## src/rtl/num_ctrl.sv

```systemverilog
`default_nettype none
// num_ctrl: sequences the NUM instruction -- hands rA/rX bytes to the
// character-to-number converter and writes the signed result back as rA.
module num_ctrl #(
  parameter int TIMEOUT = 15
) (
  input  logic        clk,
  input  logic        rst_n,
  input  logic        req,
  input  logic [30:0] ra_in,
  input  logic [29:0] rx_in,
  output logic        busy,
  output logic        cv_start,
  output logic [59:0] cv_in,
  input  logic [29:0] cv_out,
  input  logic        cv_stop,
  output logic [30:0] ra_out,
  output logic        done,
  output logic        err
);

  typedef enum logic [2:0] {
    IDLE  = 3'd0,
    START = 3'd1,
    WAIT  = 3'd2,
    DONE  = 3'd3,
    ERR   = 3'd4
  } state_t;

  localparam logic [3:0] CNT_LAST = 4'(TIMEOUT - 1);

  state_t      state_q, state_d;
  logic [3:0]  cnt_q, cnt_d;
  logic        sign_q, sign_d;
  logic [59:0] cv_in_q, cv_in_d;
  logic [30:0] ra_q, ra_d;

  always_ff @(posedge clk or negedge rst_n) begin
    if (!rst_n) begin
      state_q <= IDLE;
      cnt_q   <= '0;
      sign_q  <= 1'b0;
      cv_in_q <= '0;
      ra_q    <= '0;
    end else begin
      state_q <= state_d;
      cnt_q   <= cnt_d;
      sign_q  <= sign_d;
      cv_in_q <= cv_in_d;
      ra_q    <= ra_d;
    end
  end

  always_comb begin
    state_d = state_q;
    cnt_d   = cnt_q;
    sign_d  = sign_q;
    cv_in_d = cv_in_q;
    ra_d    = ra_q;
    case (state_q)
      IDLE: begin
        if (req) begin
          sign_d  = ra_in[30];
          cv_in_d = {ra_in[29:0], rx_in};
          state_d = START;
        end
      end
      START: begin
        cnt_d   = '0;
        state_d = WAIT;
      end
      WAIT: begin
        // A strobe in the final wait cycle still wins over the timeout.
        if (cv_stop) begin
          ra_d    = {sign_q, cv_out};
          state_d = DONE;
        end else if (cnt_q == CNT_LAST) begin
          state_d = ERR;
        end else begin
          cnt_d = cnt_q + 4'd1;
        end
      end
      DONE:    state_d = IDLE;
      ERR:     state_d = IDLE;
      default: state_d = IDLE;
    endcase
  end

  assign busy     = (state_q != IDLE);
  assign cv_start = (state_q == START);
  assign done     = (state_q == DONE);
  assign err      = (state_q == ERR);
  assign cv_in    = cv_in_q;
  assign ra_out   = ra_q;

endmodule
`default_nettype wire

```

## config.mk

```make
export PLATFORM = ihp-sg13g2
export DESIGN_NAME = num_ctrl
export DESIGN_NICKNAME = d
export VERILOG_FILES = /design/src/rtl/num_ctrl.sv
export SDC_FILE = /design/constraint.sdc
export NUM_CORES = 1
export LEC_CHECK = 0
export BUFFER_PORTS_ARGS = -buffer_cell sg13g2_buf_2
export CORE_AREA = 22 22 146 149
export CTS_CLUSTER_DIAMETER = 60
export DETAILED_ROUTE_END_ITERATION = 10
export DIE_AREA = 0 0 168 171
export MAX_ROUTING_LAYER = Metal4
export PLACE_DENSITY_LB_ADDON = 0.05
export REMOVE_ABC_BUFFERS = 1
export SYNTH_ARGS = -nofsm -noshare
export SYNTH_HDL_FRONTEND = slang
export SYNTH_SLANG_ARGS = --single-unit
```

## constraint.sdc

```tcl
create_clock -name clk -period 1 [get_ports clk]
set_input_delay 0.2 -clock clk [delete_from_list [all_inputs] [get_ports clk]]
set_output_delay 0.2 -clock clk [all_outputs]
set_load 0.1 [all_outputs]
```

Yosys cells after proc, flatten, opt, wreduce, memory -nomap -nowiden
Index checks and enable logic that the tools add are counted.

Output and inout bits: 95. Register bits after elaboration: 99. Logic and storage cells: 29. Bits of input ports: 95.

Reduce and logical (&&, ||, !) cells: 7. Muxes and demuxes: 7. Eq/ne operators: 9. Add/subtract/negate cells: 1.

Operators by type and width (number): 2-to-1 mux 3 bit (3); case mux 3 bit (3 select lines) (1); 2-to-1 mux 4 bit (2); case mux 4 bit (2 select lines) (1); equality test 3 x 2 -> 1 bit, second input constant (2); inequality test 2 bit, second input constant (3); AND reduction 2 bit (3); adder 4 x 1 -> 4 bit, second input constant (1); equality test 4 bit, second input constant (1); equality test 3 x 1 -> 1 bit, second input constant (1); equality test 3 bit, second input constant (1); zero test 3 bit (1); inequality test 3 bit, second input constant (1); AND reduction 3 bit (1); nonzero test 3 bit (1); nonzero test 2 bit (1).

Depth between registers and ports, before layout
Gate-level depths: netlist (run 1).

Depth after elaboration: 4. Mapped depth: 5. Mapped depth without buffers: 5.

Least setup slack after synthesis (run 1)
Ideal clock, no wire load.

Kind: register to output. From: register state_q[2]. To: output port err. Buffers on the path: 0. Required time: 0.800 ns. Data arrival time: 1.185 ns. Cell stages (with the launch flop): 3. Slack: -0.385 ns. Cells stage by stage: dfrbpq_1 -> inv_1 -> nor3_1.

Word-level cells in the longest chain between the ends: 1.

Ends and longest elaborated chain: start, declared (RTL line 32) `state_t state_q, state_d;`; start signal, assigned (RTL line 46) `state_q <= state_d;`; equality test 3 bit (RTL line 92) `assign err = (state_q == ERR);`; end, declared (RTL line 19) `output logic err`.

No other way between the ends.

Final worst setup path (run 1)
From: register state_q[0]. To: output port done.

Word-level cells in the longest chain between the ends: 1.

Ends and longest elaborated chain: equality test 3 x 2 -> 1 bit (RTL line 91) `assign done = (state_q == DONE);`; end, declared (RTL line 18) `output logic done,`.

No other way between the ends.

==> flow_summary.yaml, run 1 <==
outcome:
  outcome: "finished, violations left"
  violations: "max-fanout violations, negative setup slack"
setup_path:
  path_class: "flop to output pin"
  arrival_ps: 940
  end_kind: "output pin"
  path_cells: "nor2b_2 > buf_1 > and2_1 > buf_8"
  worst_path_max_delay_cell: "dfrbpq_2"
  start_kind: "flop"
  critPathMaxFanout: 3
  timing.rr.start: "state_q[2]$_DFFE_PN0P_"
  max_stage_delay_ps: 200
  startpoint: "state_q[0]$_DFFE_PN0P_"
  cp.required_ps: 800
placement:
  globalplace.congestion: 0.7580
  io_buffers: 189
  pre_cts_ws_ps: -29.37
  dp_hpwl_mm: 13.20
  dpl.cell_count: 468
yosys:
  synth_area_um2: 7258
  yosys.area_share.simple_pct: 3.375
  yosys-top-cells-area: "dfrbpq_1 67%, mux2_1 22%, buf_16 3.7%"
  synth_comb_area_leader: "multiplexers"
  yosysWarnings: 1
  synth_mux_area_share_pct: 23.05
  ys_types: 25
  syn_area_per_cell_um2: 29.74
  yosys.area.top_type: "dfrbpq_1"
  seq_area_frac_synth_pct: 66.83
  syn_inst: 244
  synthXorXnorAreaFrac_pct: 0
  synth-seq-cells: 99
  ys.flop_type: "dfrbpq_1"
  synth_top_area_share_pct: 66.83
  synth_compound_area_share_pct: 1.525
sta:
  setup_viol: 90
  slew_headroom_pct: 89.84
  worst_pin_slew_ps: 254.7
  skew_ps: 2.552
  slew_violations: 0
  fin_crit_sh_pct: 114.3
  hold_slack_ps: 52.72
  finalWorstSetupSlack_ps: -142.9
  drv_fanout: 1
  grt_setup_unrepaired: "true"
  clock.fmax_mhz: 875.0
  fin_crit_ps: 1143
  hold_viol_final: 0
  tns_ps: -6347
pwr:
  p_per_area_nw_per_um2: 2185
  total_leakage_power_nw: 415.0
  max-vdd-ir-drop_v: 0.02863
worst_hold_path:
  min_path_type: "input pin to flop"
  min_from: "ra_in[15]"
drt:
  first_pass_iters: 4
  drt-initial-drc-count: 82
  final_antenna_net_count: 0
  num_vias: 2748
  wl_per_cell_um: 31.37
  wl_mm: 16.03
  drc: 0
  vias_per_cell: 5.378
final_layout:
  synthToLayoutAreaGrowth_pct: 40.78
  nNetsFinal: 595
  stdcell_count: 511
  final_common_cell: "buf_2"
  final_cell_mix: "163 x buf_2, 98 x dfrbpq_1, 90 x mux2_1"
  antenna_cells: 0
  nFillCells: 740
  drive_above_1_share_pct: 49.32
global_route:
  antenna_found_initial: 0
  grt_pass1_vias: 3150
  grt_pass1_wl_mm: 23.08
  grt-ovfl-total: 0
  grt_max_degree: 17
  grtUsageTotal_pct: 10.46
die:
  initial_core_util_pct: 46.98
  rows: 33
  core_um2: 15450
  dieArea_um2: 28730
  tapCellCount: 0
  die_x_um: 168
  num_io_pins: 190
  die_h_um: 171
cts:
  clock-sinks: 99
  htreeDepth: 4
  clkSlewWorstSetupHoldPaths_ps: 40
  ctsHoldBuffers: 0
  cts_buffers: 17
  cts_root_buf: "buf_4"
  max-clock-path-buffers: 2
  clkLatencyLatePin_ps: 340
  cts_tree: "done"
flow_run:
  drv_cap: 0
[per-stage QoR]
step	utilization (%)	power (W)	instance area, µm²
after floorplan	-	0.01710	6902
after global placement	59.09	0.01934	9128
after detailed placement	59.09	0.01940	9128
after CTS	64.20	0.02201	9918
after global routing	66.14	0.02305	10220
final	66.14	0.02232	10220
[power breakdown]
part	internal, W	switching [W]	total [W]
combinational	0.00344	0.00794	0.0114
clock	0.00125	0.000977	0.00222
sequential	0.00803	0.000685	0.00871
[sequential cells by signal, indices dropped and copies added, names as in the netlist]
signal   count
cnt_q        4
cv_in       60
ra_out      31
sign_q       1
state_q      3
[worst max-delay path: cells and delay by family, from the launching register on]
kind | cells | cell delay, ps
buffers and inverters | 2 | 190
flip-flops | 1 | 200
AND/OR/NAND/NOR | 2 | 210
[worst paths after layout]
check | endpoint | slack, ps | cells past startpoint
max | done | -140 | 4
min | cv_in[45]$_DFFE_PN0P_ | 50 | 2
max reg2reg | ra_out[30]$_DFFE_PN0P_ | -90 | 9
min reg2reg | cv_in[8]$_DFFE_PN0P_ | 320 | 1
max in group asynchronous | ra_out[6]$_DFFE_PN0P_ | 540 | 3
min in group asynchronous | cv_in[50]$_DFFE_PN0P_ | 120 | 1
[metal layers]
layer	GRT usage, %	vias up	wire (µm)
Metal5	-	-	0
Metal4	0	0	181
Metal3	12.90	37	7728
Metal2	17.65	1246	8122
Metal1	-	1465	-
[cell usage after synthesis, types with 2 or more instances]
cell / n
a21o_1: 4
and2_1: 2
buf_16: 6
buf_4: 3
dfrbpq_1: 99
inv_1: 3
mux2_1: 90
mux2_2: 2
nand2_1: 7
nand2b_1: 2
nand3_1: 5
nor2_1: 3
nor2b_1: 2
nor3_1: 2
o21ai_1: 4
[timing repair]
action	CTS	global route
setup buffers	7	6
setup endpoints to repair	43	131
gates resized for setup	37	46
pin swaps	5	4
[cell type report]
type                            count  area, µm²  area share [%]
Sequential cell                    99       4852           47.49
Multi-Input combinational cell    129       2047           20.03
Clock inverter                     13      70.76          0.6926
Timing Repair Buffer              249       2827           27.67
Inverter                            4      29.03          0.2841
Clock buffer                       17      391.9           3.836
[cell families (layout without fill, tap and decap cells)]
group | count (synthesis) | count (layout)
DFF | 99 | 99
buffers and inverters | 16 | 283
AOI/OAI and AO/OA | 10 | 10
muxes | 92 | 92
and+or+nand+nor | 27 | 27
Note: power is estimated with default switching activity, not from simulation.
==> inputs of run 2 (changes only) <==
- BUFFER_PORTS_ARGS: -buffer_cell sg13g2_buf_2 -> not set
- CORE_AREA: 22 22 146 149 -> 22 22 133 136
- DIE_AREA: 0 0 168 171 -> 0 0 155 158
- DONT_BUFFER_PORTS: not set -> 1
==> flow_summary.yaml, run 2 (synthesized netlist as in run 1, its figures left out) <==
outcome:
  outcome: "finished, violations left"
  violations: "negative hold slack, max-fanout violations, negative setup slack"
drt:
  vias_per_cell: 6.133
  num_vias: 3146
  wirelength_metal2_mm: 12.16
  first_pass_iters: 4
  wl_metal4_um: 944
  wl_per_cell_um: 42.05
  routed-wl-metal3_mm: 8.472
  final_antenna_net_count: 0
  drt-initial-drc-count: 201
  wl_mm: 21.57
  drc: 0
setup_path:
  timing.rr.start: "state_q[2]$_DFFE_PN0P_"
  critPathBufInv: 3
  path_cells: "buf_2 > nor2b_2 > buf_2 > and2_1 > buf_8"
  critPathMaxFanout: 2
  cp_top_family: "buffers and inverters"
  cp.required_ps: 800
  reg2reg_to: "ra_out[6]$_DFFE_PN0P_"
  max_stage_delay_ps: 190
  worst_path_max_delay_cell: "dfrbpq_1"
  arrival_ps: 1070
  rr_worst_depth: 9
  start_kind: "flop"
  reg2reg_slack_ps: -170
  end_kind: "output pin"
  cpMostUsedCell: "buf_2"
  cp.depth: 5
  path_class: "flop to output pin"
cts:
  cts_buffers: 17
  clock-sinks: 99
  clkSlewWorstSetupHoldPaths_ps: 40
  htreeDepth: 4
  max-clock-path-buffers: 2
  clkLatencyLatePin_ps: 340
  cts_root_buf: "buf_4"
  cts_tree: "done"
die:
  initial_core_util_pct: 59.71
  tapCellCount: 0
  core_um2: 12150
  dieArea_um2: 24490
  rows: 29
  num_io_pins: 190
  die_h_um: 158
  die_x_um: 155
global_route:
  grt-ovfl-total: 0
  grt_max_degree: 100
  grt_pass1_vias: 3059
  grtUsageTotal_pct: 13.56
  grt.metal3_usage_pct: 14.28
  use_metal2_pct: 25.99
  grt_busiest_layer: "Metal2"
  antenna_found_initial: 0
  grt_pass1_wl_mm: 25.19
  grtUsagemetal4_pct: 0.1541
sta:
  hold_viol_final: 5
  slew_headroom_pct: 81.08
  fin_crit_ps: 1269
  skew_ps: 7.708
  hold_slack_ps: -18.16
  tns_ps: -9059
  slew_violations: 0
  setup_viol: 94
  worst_pin_slew_ps: 474.5
  clock.fmax_mhz: 788.3
  finalWorstSetupSlack_ps: -268.6
  drv_fanout: 2
  grt_setup_unrepaired: "true"
  fin_crit_sh_pct: 126.9
final_layout:
  drive_above_1_share_pct: 31.58
  synthToLayoutAreaGrowth_pct: 56.42
  antenna_cells: 0
  nNetsFinal: 597
  stdcell_count: 513
  final_common_cell: "dfrbpq_1"
  largest_reg_flops: 60
  final_cell_mix: "98 x dfrbpq_1, 94 x dlygate4sd3_1, 90 x mux2_1"
pwr:
  max-vdd-ir-drop_v: 0.02393
  power.total_w: 0.02366
  total_leakage_power_nw: 209.6
  p_per_area_nw_per_um2: 2084
flow_run:
  drv_cap: 0
placement:
  globalplace.congestion: 0.7811
  dpl.cell_count: 354
  dp_hpwl_mm: 12.40
  io_buffers: 0
worst_hold_path:
  min_path_type: "input pin to async pin"
[run 2: worst register-to-register path, stage by stage (launching register included)]
cell      delay (ps)
dfrbpq_2         200
buf_1             80
nor2_2            60
buf_2             80
buf_1             70
nand3_1          100
buf_4            130
buf_8            100
buf_4             90
mux2_1           150
[run 2: per-stage QoR]
step                area [µm²]  setup slack [ps]  hold slack, ps  util [%]
floorplan                 6902             -1816           297.0         -
global placement          8179             59.68           307.6     67.29
detailed placement        8179             37.54           308.8     67.29
CTS                      10100            -203.1          0.2824     83.13
global route             11350            -323.0           13.73     93.40
finish                   11350            -268.6          -18.16     93.40
[run 2: worst max path at each step]
stage                       endpoint                   start  slack, ps
3_3_place_gp   cv_in[39]$_DFFE_PN0P_  state_q[2]$_DFFE_PN0P_         60
5_1_grt                         done  state_q[0]$_DFFE_PN0P_       -320
3_5_place_dp   cv_in[39]$_DFFE_PN0P_  state_q[2]$_DFFE_PN0P_         40
4_1_cts                         done  state_q[0]$_DFFE_PN0P_       -200
6_report                        done  state_q[0]$_DFFE_PN0P_       -270
2_1_floorplan  cv_in[38]$_DFFE_PN0P_  state_q[2]$_DFFE_PN0P_      -1820
[run 2: power breakdown]
group | switching [W] | internal [W]
clock network | 0.00103 | 0.00125
registers | 0.000861 | 0.00803
logic | 0.00838 | 0.00411
total | 0.0103 | 0.0134
[run 2: what timing repair did]
item / 4_1_cts / 5_1_grt
hold endpoints to repair: 79 / 16
setup buffers: 5 / 32
gates resized for setup: 22 / 83
pin swaps: 3 / 11
hold buffers: 79 / 15
setup endpoints to repair: 4 / 122
[run 2: layout make-up]
| type | count | area [µm²] |
|---|---|---|
| inverter | 4 | 29.03 |
| timing repair buffer | 251 | 3952 |
| multi-input combinational | 129 | 2058 |
| fill | 208 | 802.0 |
| clock buffer | 17 | 391.9 |
| sequential | 99 | 4852 |
| clock inverter | 13 | 70.76 |
[run 2: routing by layer]
layer / vias up / part of all wire (%)
Metal1: 1472 / -
Metal2: 1581 / 56
Metal3: 93 / 39
Metal4: 0 / 4.4
Metal5: - / 0
